===== config.mk =====
export PLATFORM = ihp-sg13g2
export DESIGN_NAME = rr_exe_issue_queue_flat
export DESIGN_NICKNAME = d
export VERILOG_FILES = /design/src/rtl/rr_exe_issue_queue_pkg.sv /design/src/rtl/rr_exe_issue_queue_if.sv /design/src/rtl/rr_exe_issue_queue_fifo.sv /design/src/rtl/rr_exe_issue_queue.sv /design/src/flat_wrapper.sv
export SDC_FILE = /design/constraint.sdc
export NUM_CORES = 1
export LEC_CHECK = 0
export ABC_CLOCK_PERIOD_IN_PS = 1400
export BUFFER_PORTS_ARGS = -buffer_cell sg13g2_buf_4
export CAP_MARGIN = 20
export CORE_AREA = 18 18 375 378
export DETAILED_ROUTE_END_ITERATION = 16
export DIE_AREA = 0 0 393 396
export GPL_TIMING_DRIVEN = 0
export HOLD_SLACK_MARGIN = 0.12
export PLACE_DENSITY = 0.89
export SKIP_CTS_REPAIR_TIMING = 1
export SLEW_MARGIN = 20
export SYNTH_ARGS = -nofsm -noshare
export SYNTH_HDL_FRONTEND = slang
export SYNTH_SLANG_ARGS = --single-unit

===== constraint.sdc =====
create_clock -name clk_i -period 1.4 [get_ports clk_i]
set_input_delay 0.07 -clock clk_i [delete_from_list [all_inputs] [get_ports clk_i]]
set_output_delay 0.07 -clock clk_i [all_outputs]
set_load 0.02 [all_outputs]

===== src/rtl/rr_exe_issue_queue_pkg.sv =====
// Shared types for the rr->exe issue queue slice: the packet format carried
// from read-register to the execute stage and the default queue depth.
package rr_exe_issue_queue_pkg;

  localparam int ISSUE_Q_DEPTH = 4;

  typedef enum logic [2:0] {
    INSTR_NOP    = 3'd0,
    INSTR_ADD    = 3'd1,
    INSTR_MUL    = 3'd2,
    INSTR_LOAD   = 3'd3,
    INSTR_BRANCH = 3'd4
  } instr_type_t;

  typedef struct packed {
    logic        valid;
    logic [39:0] pc;
    instr_type_t instr_type;
    logic [4:0]  rd;
    logic [4:0]  rs1;
    logic [4:0]  rs2;
  } instr_entry_t;

  typedef struct packed {
    instr_entry_t instr;
    logic [63:0]  data_rs1;
    logic [63:0]  data_rs2;
    logic         rdy1;
    logic         rdy2;
  } rr_exe_instr_t;

endpackage


===== src/rtl/rr_exe_issue_queue_if.sv =====
// Handshake bundle between read-register (producer), the issue queue and the
// execute stage. The master side is the pipeline around the queue; the slave
// side is the queue itself.
interface rr_exe_issue_queue_if;
  import rr_exe_issue_queue_pkg::*;

  logic          in_valid;
  rr_exe_instr_t in_instr;
  logic          in_ready;
  rr_exe_instr_t from_rr;
  logic          exe_stall;

  modport master (
    output in_valid,
    output in_instr,
    output exe_stall,
    input  in_ready,
    input  from_rr
  );

  modport slave (
    input  in_valid,
    input  in_instr,
    input  exe_stall,
    output in_ready,
    output from_rr
  );

endinterface


===== src/rtl/rr_exe_issue_queue_fifo.sv =====
// Circular buffer holding issue packets: storage, read/write pointers and an
// explicit occupancy count. A flush returns it to empty without clearing data.
module rr_exe_issue_queue_fifo
  import rr_exe_issue_queue_pkg::*;
#(
  parameter int DEPTH = ISSUE_Q_DEPTH
) (
  input  logic                     clk_i,
  input  logic                     rstn_i,
  input  logic                     flush_i,
  input  logic                     push_i,
  input  logic                     pop_i,
  input  rr_exe_instr_t            push_data_i,
  output rr_exe_instr_t            head_o,
  output logic [$clog2(DEPTH):0]   occupancy_o,
  output logic                     full_o
);

  localparam int PTR_W = $clog2(DEPTH);
  typedef logic [PTR_W-1:0] ptr_t;
  typedef logic [PTR_W:0]   cnt_t;

  rr_exe_instr_t entry_q [DEPTH];
  rr_exe_instr_t entry_d [DEPTH];
  ptr_t          rd_ptr_q, rd_ptr_d;
  ptr_t          wr_ptr_q, wr_ptr_d;
  cnt_t          count_q,  count_d;

  // Next-state for pointers, count and storage; flush overrides everything.
  always_comb begin
    entry_d  = entry_q;
    rd_ptr_d = rd_ptr_q;
    wr_ptr_d = wr_ptr_q;
    count_d  = count_q;
    if (flush_i) begin
      rd_ptr_d = '0;
      wr_ptr_d = '0;
      count_d  = '0;
    end else begin
      if (push_i) begin
        entry_d[wr_ptr_q] = push_data_i;
        wr_ptr_d          = ptr_t'(wr_ptr_q + 1'b1);
      end
      if (pop_i) begin
        rd_ptr_d = ptr_t'(rd_ptr_q + 1'b1);
      end
      count_d = cnt_t'(count_q + cnt_t'(push_i) - cnt_t'(pop_i));
    end
  end

  // Control state is reset; packet storage is left as-is to keep it cheap.
  always_ff @(posedge clk_i) begin
    if (!rstn_i) begin
      rd_ptr_q <= '0;
      wr_ptr_q <= '0;
      count_q  <= '0;
    end else begin
      rd_ptr_q <= rd_ptr_d;
      wr_ptr_q <= wr_ptr_d;
      count_q  <= count_d;
    end
  end

  // Storage register, written only through entry_d.
  always_ff @(posedge clk_i) begin
    entry_q <= entry_d;
  end

  // Head is forced to zero when empty so exe never sees a stale packet.
  always_comb begin
    head_o = '0;
    if (count_q != '0) begin
      head_o = entry_q[rd_ptr_q];
    end
  end

  assign occupancy_o = count_q;
  assign full_o      = (count_q == cnt_t'(DEPTH));

endmodule


===== src/rtl/rr_exe_issue_queue.sv =====
// Producer end of the rr->exe interface. Buffers packets from read-register,
// holds the head stable while exe stalls, flushes on kill and counts stall
// cycles for the PMU.
module rr_exe_issue_queue
  import rr_exe_issue_queue_pkg::*;
#(
  parameter int DEPTH = ISSUE_Q_DEPTH,
  parameter int CNT_W = 32
) (
  input  logic                   clk_i,
  input  logic                   rstn_i,
  input  logic                   kill_i,
  rr_exe_issue_queue_if.slave    bus,
  output logic [$clog2(DEPTH):0] occupancy_o,
  output logic                   full_o,
  output logic                   pmu_issue_stall_o,
  output logic [CNT_W-1:0]       stall_cycles_o
);

  rr_exe_instr_t    head;
  logic             head_valid;
  logic             push;
  logic             pop;
  logic [CNT_W-1:0] stall_cnt_q, stall_cnt_d;

  rr_exe_issue_queue_fifo #(
    .DEPTH (DEPTH)
  ) u_fifo (
    .clk_i       (clk_i),
    .rstn_i      (rstn_i),
    .flush_i     (kill_i),
    .push_i      (push),
    .pop_i       (pop),
    .push_data_i (bus.in_instr),
    .head_o      (head),
    .occupancy_o (occupancy_o),
    .full_o      (full_o)
  );

  // Handshake: a pop frees a slot in the same cycle, so ready only drops
  // when full and exe is stalled. The stall->ready path is combinational.
  always_comb begin
    head_valid        = head.instr.valid;
    bus.in_ready      = !full_o || !bus.exe_stall;
    push              = bus.in_valid && bus.in_ready && !kill_i;
    pop               = head_valid && !bus.exe_stall && !kill_i;
    pmu_issue_stall_o = head_valid && bus.exe_stall && !kill_i;
    bus.from_rr       = head;
  end

  // Saturating stall-cycle counter; survives kill, cleared only by reset.
  always_comb begin
    stall_cnt_d = stall_cnt_q;
    if (pmu_issue_stall_o && (stall_cnt_q != '1)) begin
      stall_cnt_d = stall_cnt_q + 1'b1;
    end
  end

  // Counter register.
  always_ff @(posedge clk_i) begin
    if (!rstn_i) begin
      stall_cnt_q <= '0;
    end else begin
      stall_cnt_q <= stall_cnt_d;
    end
  end

  assign stall_cycles_o = stall_cnt_q;

endmodule

===== src/flat_wrapper.sv =====
// flat-port wrapper written by rule: the top's interface ports become plain ports
module rr_exe_issue_queue_flat import rr_exe_issue_queue_pkg::*;
#(
  parameter int DEPTH = ISSUE_Q_DEPTH,
  parameter int CNT_W = 32
)
  (clk_i, rstn_i, kill_i, occupancy_o, full_o, pmu_issue_stall_o, stall_cycles_o, bus_in_valid, bus_in_instr, bus_exe_stall, bus_in_ready, bus_from_rr);
  rr_exe_issue_queue_if bus_i ();
  input  logic clk_i;
  input  logic rstn_i;
  input  logic kill_i;
  output logic [$clog2(DEPTH):0] occupancy_o;
  output logic full_o;
  output logic pmu_issue_stall_o;
  output logic [CNT_W-1:0] stall_cycles_o;
  input wire logic [$bits(bus_i.in_valid)-1:0] bus_in_valid;
  input wire logic [$bits(bus_i.in_instr)-1:0] bus_in_instr;
  input wire logic [$bits(bus_i.exe_stall)-1:0] bus_exe_stall;
  output wire logic [$bits(bus_i.in_ready)-1:0] bus_in_ready;
  output wire logic [$bits(bus_i.from_rr)-1:0] bus_from_rr;
  assign bus_i.in_valid = bus_in_valid;
  assign bus_i.in_instr = bus_in_instr;
  assign bus_i.exe_stall = bus_exe_stall;
  assign bus_in_ready = bus_i.in_ready;
  assign bus_from_rr = bus_i.from_rr;
  rr_exe_issue_queue #(.DEPTH(DEPTH), .CNT_W(CNT_W)) u_core (.clk_i(clk_i), .rstn_i(rstn_i), .kill_i(kill_i), .bus(bus_i), .occupancy_o(occupancy_o), .full_o(full_o), .pmu_issue_stall_o(pmu_issue_stall_o), .stall_cycles_o(stall_cycles_o));
endmodule

==> metrics, run 1 <==
R2R setup slack -0.23 ns; worst setup path class register to register; Slew headroom 0.8900; row count 95; number of global-route vias before repair 24588; CP max FO 8; die area 155600 um^2; DR vias/cell 6.040; H-tree levels 4; Buf+Inv Stages, Crit Path 5; share of post-route cells with drive strength above 1 0.2281; DRC 0; GPL Wtd Cong 0.5381; Crit path max-delay family buffers and inverters; port bufs 418; Post-Route WL 154700 um; Fin. Hold Viols 0; multi-input logic area 24890 um^2; top cell type's share of synthesized area 0.5827; Initial DRT Pass Iterations 5; dominant cells by area after synthesis dfrbpq_1 58%, mux2_1 21%, mux4_1 11%; total chip power 62.33 mW; post-route cell area 92180 um^2; CP Depth 10; Synth area leader dfrbpq_1; synthesized area 66840 um^2; RSZ-0062 raised after global routing true; largest net degree at the start of global routing 17; fillers 4481; Max Cap Viol 0; Util after Layout 0.7198; failing checks max-fanout violations, negative setup slack; DP Area 79690 um^2; later-pin clock latency in the skew report 0.35 ns; ANT cells 0; post-DP HPWL 104800 um; total number of vias 24524; crit path launch type register; Sequential cell area 38950 um^2; first-pass GRT wire length 201300 um; nets@finish 4243; Synth cell types 34; r2r startpoint u_core.u_fifo.occupancy_o[0]$_SDFF_PP0_; clock-pin transition on the worst setup and hold timing paths 0.03 ns; Setup WS post-layout -0.2336 ns; antenna viol nets, final 0; leak pwr 3274 nW; Reg-to-Reg End u_core.u_fifo.entry_q[219]$_DFFE_PP_; min Tclk post-route 1.634 ns; starting utilization of the core area 0.5219; Slowest Stage Delay on Critical Path 0.24 ns; Mapped Cells 2343; Initial DRC Count 1779; Slew Limit Fails 0; clk sink count 795; Setup Skew 0.01132 ns; Syn Area/Cell 28.53 um^2; Die Wd 393 um; GRT Util Overall 0.1126; crit path from u_core.u_fifo.occupancy_o[0]$_SDFF_PP0_; CTS tree built; post-synthesis sequential element count 795; synthesis-to-layout area growth 37.91%; cts bufs inserted 117; Core Footprint 128100 um^2; critical path, cell by cell nor2_1 -> nand3_1 -> buf_4 -> nand4_1 -> nor2_1 -> buf_4 -> buf_8 -> buf_8 -> buf_2 -> mux2_1; VDD IR max 9.289 mV; Register-to-Register Path Depth 10; crit end category register; Power Density 676.2 nW/um^2; min-delay worst type input pin to register; slowest CP cell mux2_1; Hold Crit Start rstn_i; YS warnings 1; Achievable Freq 612.2 MHz; CTS Buffer Depth 3; final worst-path cycle share 1.167; max-fanout violation count 1; GRT overflow 0; post-synthesis sequential area ratio 0.5827; ys flop type dfrbpq_1; worst path required time 1.61 ns; slew at the pin with the worst max-slew slack 0.2757 ns; wire per inst 38.11 um; outcome complete, but fails checks; most frequent cells in the layout 795 x tiehi, 791 x dfrbpq_1, 774 x mux2_1; # IOs 421; Post-Layout Cell Count 4060; dpl cells 3696; # setup viols final 755; initial antenna violation count 0; Tap Cells 0; root buf cell buf_16; crit path to u_core.u_fifo.entry_q[219]$_DFFE_PP_; Arr. time, crit path 1.85 ns; die height 396 um; most common cell after layout, fill and taps aside tiehi
[tightest hold or removal path, stage by stage]
cell and delay [ns]:
buf_1 0.11, buf_1 0.14, and2_1 0.09, mux2_1 0.10
[worst min path at each step]
stage | end | depth (start not counted)
after floorplan | u_core.u_fifo.entry_q[177]$_DFFE_PP_ | 1
after global placement | u_core.u_fifo.entry_q[153]$_DFFE_PP_ | 2
after detailed placement | u_core.u_fifo.entry_q[30]$_DFFE_PP_ | 2
after CTS | u_core.u_fifo.entry_q[157]$_DFFE_PP_ | 2
after global routing | u_core.stall_cycles_o[18]$_SDFFE_PN0P_ | 4
final | u_core.stall_cycles_o[15]$_SDFFE_PN0P_ | 4
[where the power goes]
part	switching, mW	internal (mW)	total (mW)
Combinational	2.18	3.73	5.91
Sequential	1.21	34.7	36.0
Clock	7.00	13.5	20.5
Total	10.4	51.9	62.3
[state kept, by name, summed over array words and instances (netlist names)]
| register | flops |
|---|---|
| u_core.u_fifo.entry_q | 756 |
| u_core.stall_cycles_o | 32 |
| u_core.u_fifo.occupancy_o | 3 |
| u_core.u_fifo.rd_ptr_q | 2 |
| u_core.u_fifo.wr_ptr_q | 2 |
[logic make-up (layout without fill, tap and decap cells)]
logic type | count (synthesis) | after routing | share of synthesized area
simple gates | 334 | 334 | 0.04780
xor+xnor | 7 | 7 | 0.001520
buf+inv | 213 | 1136 | 0.04598
mux | 963 | 963 | 0.3178
flops | 795 | 795 | 0.5827
compound gates | 30 | 30 | 0.004072
other cells | 1 | 795 | 0.0001086
[per-stage QoR]
stage / hold WS, ns / setup slack (ns) / setup TNS [ns]
6_report: 0.2005 / -0.2336 / -85.02
2_1_floorplan: 0.1991 / 0.03770 / 0
3_5_place_dp: 0.2760 / -1.147 / -381.89
4_1_cts: -0.1930 / -1.620 / -499.92
5_1_grt: 0.1516 / -0.3842 / -174.30
3_3_place_gp: 0.2751 / -0.4745 / -115.24
[layer usage]
metal | vias to the layer above | global-route usage | wire length, um
Metal1 | 12056 | - | -
Metal2 | 11864 | 0.2828 | 87680
Metal3 | 604 | 0.1741 | 61470
Metal4 | 0 | 0.003839 | 5590
Metal5 | - | 0 | 0
[layout make-up]
cell class,count,share of cell area
Buffer,191,0.04332
Clock buffer,130,0.06397
Inverter,19,0.001279
Multi-Input combinational cell,1334,0.2700
Sequential cell,795,0.4226
Tie cell,795,0.06259
Timing Repair Buffer,796,0.1362
[Yosys cell counts (all sizes together) (4+ instances only)]
| cell | n |
|---|---|
| nand4 | 11 |
| nand2 | 16 |
| o21ai | 15 |
| mux4 | 189 |
| mux2 | 774 |
| dfrbpq | 795 |
| xnor2 | 6 |
| a21oi | 15 |
| nor4 | 10 |
| or3 | 14 |
| or4 | 5 |
| buf | 194 |
| and3 | 4 |
| nand3 | 13 |
| nor2 | 34 |
| inv | 19 |
| nor3 | 11 |
| and2 | 205 |
Power figures use the tool's default switching activity.
==> run 2: changes to the inputs <==
--- a/config.mk
+++ b/config.mk
@@ -11,7 +11,6 @@
 export CORE_AREA = 18 18 375 378
 export DETAILED_ROUTE_END_ITERATION = 16
 export DIE_AREA = 0 0 393 396
-export GPL_TIMING_DRIVEN = 0
 export HOLD_SLACK_MARGIN = 0.12
 export PLACE_DENSITY = 0.89
 export SKIP_CTS_REPAIR_TIMING = 1
==> run 2 against run 1 <==
The run still ends with max-fanout violations, negative setup slack unresolved; sequential power hardly changed; power increased by 0.25%; utilization is 0.65 points higher; global-route usage down 0.53 points; first-iteration DRC count increased by 2.7%; via count grew 2.8%; sequential cell count is the same; cell area is 0.90% higher; non-clock buffer count up 41; hold slack better by 0.087 ns.
==> metrics, run 2 (synthesized netlist as in run 1, its figures left out) <==
max reg flops 756 (unchanged); routed wire length on Metal4 6259 um (was 5590 um); GPL Wtd Cong 0.5350 (was 0.5381); critical path, cell by cell buf_1 -> mux4_1 -> nand3_1 -> buf_4 -> or4_1 -> buf_1 -> or3_1 -> a21oi_1 (was nor2_1 -> nand3_1 -> buf_4 -> nand4_1 -> nor2_1 -> buf_4 -> buf_8 -> buf_8 -> buf_2 -> mux2_1); synthesis-to-layout area growth 39.16% (was 37.91%); Arr. time, crit path 1.70 ns (was 1.85 ns); VDD IR max 16.14 mV (was 9.289 mV); Hold Path Sink u_core.u_fifo.entry_q[639]$_DFFE_PP_ (was u_core.stall_cycles_o[15]$_SDFFE_PN0P_); row count 95 (unchanged); nets@finish 4284 (was 4243); CP max FO 7 (was 8); antenna viol nets, final 0 (unchanged); Initial DRC Count 1827 (was 1779); wire per inst 38.05 um (was 38.11 um); multi-input logic area 24910 um^2 (was 24890 um^2); RSZ-0062 raised after global routing true (unchanged); Util after Layout 0.7263 (was 0.7198); Max Cap Viol 0 (unchanged); worst path required time 1.62 ns (was 1.61 ns); worst setup path class register to register (unchanged); Buf+Inv Stages, Crit Path 3 (was 5); min-delay worst type input pin to register (unchanged); initial antenna violation count 1 (was 0); # setup viols final 81 (was 755); die height 396 um (unchanged); CTS tree built (unchanged); Setup Skew 0.03426 ns (was 0.01132 ns); post-DP HPWL 99080 um (was 104800 um); outcome complete, but fails checks (unchanged); fillers 4379 (was 4481); port bufs 420 (was 418); clock-pin transition on the worst setup and hold timing paths 0.03 ns (about the same); root buf cell buf_16 (unchanged); DRC 0 (unchanged); later-pin clock latency in the skew report 0.37 ns (was 0.35 ns); Metal2 Wirelength 91170 um (was 87680 um); Initial DRT Pass Iterations 5 (unchanged); Fin. Hold Viols 0 (unchanged); number of global-route vias before repair 24341 (was 24588); total number of vias 25206 (was 24524); Hold Crit Start bus_in_instr[72] (was rstn_i); DR vias/cell 6.145 (was 6.040); Register-to-Register Path Depth 8 (was 10); CTS Buffer Depth 3 (unchanged); Post-Route WL 156100 um (was 154700 um); crit end category register (unchanged); slew at the pin with the worst max-slew slack 0.2808 ns (was 0.2757 ns); Top Layer Used Metal5 (was Metal4); first-pass GRT wire length 194000 um (was 201300 um); share of post-route cells with drive strength above 1 0.2114 (was 0.2281); clk sink count 795 (unchanged); Largest Register u_core.u_fifo.entry_q (unchanged); crit path launch type register (unchanged); Die Wd 393 um (unchanged); Reg-to-Reg End u_core.stall_cycles_o[21]$_SDFFE_PN0P_ (was u_core.u_fifo.entry_q[219]$_DFFE_PP_); die area 155600 um^2 (unchanged); r2r startpoint u_core.u_fifo.rd_ptr_q[0]$_SDFFE_PP0P_ (was u_core.u_fifo.occupancy_o[0]$_SDFF_PP0_); post-route cell area 93010 um^2 (was 92180 um^2); failing checks max-fanout violations, negative setup slack (unchanged); leak pwr 3244 nW (was 3274 nW); Power Density 671.8 nW/um^2 (was 676.2 nW/um^2); Core Footprint 128100 um^2 (unchanged); WL Metal3 58620 um (was 61470 um); Tap Cells 0 (unchanged); GRT overflow 0 (unchanged); most used cell, CP buf_1; final worst-path cycle share 1.053 (was 1.167); most frequent cells in the layout 795 x tiehi, 791 x dfrbpq_1, 774 x mux2_1 (unchanged); most common cell after layout, fill and taps aside tiehi (unchanged); Slew headroom 0.8880 (was 0.8900); Setup WS post-layout -0.07441 ns (was -0.2336 ns); min Tclk post-route 1.474 ns (was 1.634 ns); slowest CP cell or4_1 (was mux2_1); largest net degree at the start of global routing 17 (unchanged); Achievable Freq 678.2 MHz (was 612.2 MHz); # IOs 421 (unchanged); worst hold stages 3 (was 4); Final TNS setup -1.445 ns (was -85.02 ns); Crit path max-delay family simple AND/OR/NAND/NOR gates (was buffers and inverters); cts bufs inserted 117 (unchanged); R2R setup slack -0.07 ns (was -0.23 ns); GRT Util Overall 0.1073 (was 0.1126); Slowest Stage Delay on Critical Path 0.29 ns (was 0.24 ns); Slew Limit Fails 0 (unchanged); H-tree levels 4 (unchanged); dpl ws -0.04042 ns (was -1.147 ns); starting utilization of the core area 0.5219 (unchanged); Sequential cell area 38950 um^2 (unchanged); max-fanout violation count 1 (unchanged); DP Area 79960 um^2 (was 79690 um^2)
==> run 2: cell types whose count changed in the layout (fill, tap and decap cells not counted), sizes merged <==
cell         delta
dlygate4sd3     -1
buf            +42
antennanp       +1
==> run 2: worst min-delay path: cells and delay by family <==
family	cells	cell delay, ns
buffers and inverters	2	0.44
multiplexers	1	0.10
==> run 2: layout make-up <==
type                       instances  share of cell area
antenna                            1          0.00005852
clock buffer                     130             0.06340
inverter                          19            0.001268
multi-input combinational       1334              0.2678
sequential                       795              0.4188
tie                              795             0.06203
timing repair buffer            1028              0.1866
==> run 2: per-stage QoR <==
step	power, mW	hold slack, ns	cells
2_1_floorplan	39.05	0.1991	3137
3_3_place_gp	40.77	0.2762	3689
3_5_place_dp	41.00	0.2758	3689
4_1_cts	61.20	-0.1739	3819
5_1_grt	63.87	0.1107	4102
6_report	62.48	0.2875	4102
==> run 2: worst max path at each step <==
stage / from / endpoint / slack, ns / cells after the start
3_5_place_dp: u_core.u_fifo.rd_ptr_q[0]$_SDFFE_PP0P_ / u_core.stall_cycles_o[15]$_SDFFE_PN0P_ / -0.04 / 7
2_1_floorplan: u_core.stall_cycles_o[13]$_SDFFE_PN0P_ / u_core.stall_cycles_o[27]$_SDFFE_PN0P_ / 0.04 / 8
6_report: u_core.u_fifo.rd_ptr_q[0]$_SDFFE_PP0P_ / u_core.stall_cycles_o[21]$_SDFFE_PN0P_ / -0.07 / 8
5_1_grt: u_core.u_fifo.occupancy_o[1]$_SDFF_PP0_ / bus_from_rr[123] / -0.20 / 7
4_1_cts: u_core.u_fifo.occupancy_o[1]$_SDFF_PP0_ / bus_from_rr[144] / -0.39 / 7
3_3_place_gp: u_core.u_fifo.rd_ptr_q[0]$_SDFFE_PP0P_ / u_core.stall_cycles_o[23]$_SDFFE_PN0P_ / -0.03 / 6
==> run 2: power breakdown <==
part / internal [mW] / switching, mW
Sequential: 34.7 / 1.30
Combinational: 3.69 / 2.30
Clock: 13.5 / 7.00
==> run 2: layer usage <==
| layer | track usage | up-vias |
|---|---|---|
| Metal5 | 0 | - |
| Metal4 | 0.001866 | 2 |
| Metal3 | 0.1614 | 756 |
| Metal2 | 0.2768 | 12312 |
| Metal1 | - | 12136 |
==> run 3: changes to the inputs <==
--- a/config.mk
+++ b/config.mk
@@ -5,7 +5,7 @@
 export SDC_FILE = /design/constraint.sdc
 export NUM_CORES = 1
 export LEC_CHECK = 0
-export ABC_CLOCK_PERIOD_IN_PS = 1400
+export ABC_CLOCK_PERIOD_IN_PS = 1300
 export BUFFER_PORTS_ARGS = -buffer_cell sg13g2_buf_4
 export CAP_MARGIN = 20
 export CORE_AREA = 18 18 375 378
==> constraint.sdc (replaced) <==
create_clock -name clk_i -period 1.3 [get_ports clk_i]
set_input_delay 0.065 -clock clk_i [delete_from_list [all_inputs] [get_ports clk_i]]
set_output_delay 0.065 -clock clk_i [all_outputs]
set_load 0.02 [all_outputs]
==> run 3 against run 2 <==
The run still ends with max-fanout violations, negative setup slack unresolved; non-clock buffer count increased by 45; wire length rose by 6.4%; hold slack got worse by 0.14 ns; clock-buffer cell count stayed put; clock skew decreased by 0.020 ns; sequential cell count stayed put; combinational power increased by 14%; cell area rose by 3.4%; via count rose by 4.0%; sequential share of layout area decreased by 1.4 points; first-iteration DRC count up 16%; critical endpoint is now bus_from_rr[112]; highest routed layer unchanged.
==> metrics, run 3 (synthesized netlist as in run 1, its figures left out) <==
Initial DRT Pass Iterations 5 (unchanged); worst path required time 1.24 ns (was 1.62 ns); # setup viols final 814 (was 81); Setup Skew 0.01395 ns (was 0.03426 ns); row count 95 (unchanged); switching share of power 0.1734 (was 0.1695); crit end category output port (was register); failing checks max-fanout violations, negative setup slack (unchanged); Die Wd 393 um (unchanged); Achievable Freq 687.3 MHz; Register-to-Register Path Depth 11 (was 8); Max Cap Viol 0 (unchanged); Arr. time, crit path 1.39 ns (was 1.70 ns); CTS Buffer Depth 3 (unchanged); most frequent cells in the layout 795 x tiehi, 784 x dfrbpq_1, 774 x mux2_1 (was 795 x tiehi, 791 x dfrbpq_1, 774 x mux2_1); wire per inst 40.05 um (was 38.05 um); slew at the pin with the worst max-slew slack 0.3040 ns (was 0.2808 ns); H-tree levels 4 (unchanged); CTS tree built (unchanged); max-fanout violation count 1 (unchanged); clk sink count 795 (unchanged); net switching power 11.78 mW (was 10.59 mW); CP max FO 7 (unchanged); first-pass GRT wire length 197100 um (was 194000 um); Power Internal 56.15 mW (was 51.89 mW); min Tclk post-route 1.455 ns; Power Density 706.3 nW/um^2 (was 671.8 nW/um^2); port bufs 420 (unchanged); cts bufs inserted 117 (unchanged); most used cell, CP buf_16 (was buf_1); clock-pin transition on the worst setup and hold timing paths 0.03 ns (about the same); nets@finish 4329 (was 4284); DRC 0 (unchanged); total chip power 67.94 mW (was 62.48 mW); Slew Limit Fails 0 (unchanged); clock power share 0.327 (about the same); outcome complete, but fails checks (unchanged); synthesis-to-layout area growth 43.90% (was 39.16%); power share of the combinational group 0.100 (was 0.096); GPL Wtd Cong 0.5365 (was 0.5350); Final TNS setup -35.98 ns (was -1.445 ns); Slew headroom 0.8788 (was 0.8880); final worst-path cycle share 1.119; Fin. Hold Viols 0 (unchanged); total number of vias 26219 (was 25206); starting utilization of the core area 0.5219 (unchanged); initial antenna violation count 0 (was 1); DR vias/cell 6.324 (was 6.145); max reg flops 756 (unchanged); crit path launch type register (unchanged); Largest Register u_core.u_fifo.entry_q (unchanged); min-delay worst type input pin to register (unchanged); die area 155600 um^2 (unchanged); # IOs 421 (unchanged); dpl ws -0.3292 ns (was -0.04042 ns); Setup WS post-layout -0.1549 ns (was -0.07441 ns); die height 396 um (unchanged); Initial DRC Count 2114 (was 1827); largest net degree at the start of global routing 17 (unchanged); Slowest Stage Delay on Critical Path 0.27 ns (was 0.29 ns); VDD IR max 37.09 mV (was 16.14 mV); worst hold stages 5 (was 3); Util after Layout 0.7510 (was 0.7263); antenna viol nets, final 0 (unchanged); root buf cell buf_16 (unchanged); GRT overflow 0 (unchanged); share of post-route cells with drive strength above 1 0.2267 (was 0.2114); Tap Cells 0 (unchanged); Reg power frac 0.573 (was 0.577); ANT cells 0 (was 1); Core Footprint 128100 um^2 (unchanged); number of global-route vias before repair 24602 (was 24341); worst setup path class register to output port (was register to register); leak pwr 3178 nW (was 3244 nW); slowest CP cell mux4_1 (was or4_1); Post-Layout Cell Count 4146 (was 4102); RSZ-0062 raised after global routing true (unchanged); fillers 4065 (was 4379); dpl cells 3697 (was 3689); most common cell after layout, fill and taps aside tiehi (unchanged); post-DP HPWL 99780 um (was 99080 um); critical path, cell by cell buf_8 -> buf_16 -> buf_16 -> buf_16 -> mux4_1 -> and2_1 -> buf_4 (was buf_1 -> mux4_1 -> nand3_1 -> buf_4 -> or4_1 -> buf_1 -> or3_1 -> a21oi_1); later-pin clock latency in the skew report 0.36 ns (was 0.37 ns); Post-Route WL 166000 um (was 156100 um); GRT Util Overall 0.1091 (was 0.1073)
[run 3: cell count changes in the layout (fill, tap and decap cells not counted), moves of 3 or more]
cell / change
buf_16: +73
buf_4: -63
buf_8: +28
and2_1: -20
and2_2: +20
dfrbpq_1: -7
dfrbpq_2: +7
buf_2: +5
buf_1: +3
[run 3: critical path, delay by kind of cell (launching register included)]
family	cells	cell delay (ns)
buffers and inverters	5	0.44
multiplexers	1	0.27
flip-flops	1	0.19
AND/OR/NAND/NOR	1	0.13
[run 3: area by class of cell]
cell class	instances	area (um^2)	area share
Clock buffer	130	5897	0.06131
Inverter	19	117.9	0.001226
Multi-Input combinational cell	1334	24970	0.2596
Sequential cell	795	38970	0.4051
Tie cell	795	5770	0.05999
Timing Repair Buffer	1073	20460	0.2128
[run 3: routing by layer]
layer	vias to the layer above	GRT usage	routed length, um
Metal3	987	0.1647	61030
Metal4	8	0.002639	8839
Metal1	12228	-	-
Metal5	-	0	63
Metal2	12996	0.2799	96100
[run 3: final timing paths]
kind                                            endpoint  slack [ns]                               startpoint
setup / recovery                        bus_from_rr[112]       -0.15   u_core.u_fifo.rd_ptr_q[0]$_SDFFE_PP0P_
hold / removal    u_core.u_fifo.rd_ptr_q[0]$_SDFFE_PP0P_        0.15                            bus_exe_stall
setup reg to reg    u_core.u_fifo.entry_q[587]$_DFFE_PP_       -0.15  u_core.u_fifo.occupancy_o[0]$_SDFF_PP0_
hold reg to reg   u_core.stall_cycles_o[11]$_SDFFE_PN0P_        0.31   u_core.stall_cycles_o[11]$_SDFFE_PN0P_
[run 3: power by group through the flow]
stage	combinational, mW	clock [mW]	sequential [mW]
floorplan	3.70	0	38.3
global placement	5.23	0	38.7
CTS	5.45	21.9	38.7
global route	7.19	23.1	39.1
finish	6.82	22.2	38.9
detailed placement	5.36	0	38.9
[run 3: stage by stage]
step / hold WS [ns] / instance area, um^2
2_1_floorplan: 0.1941 / 72630
3_3_place_gp: 0.2708 / 81300
3_5_place_dp: 0.2715 / 81310
4_1_cts: -0.1628 / 87210
5_1_grt: 0.1293 / 96180
6_report: 0.1475 / 96180
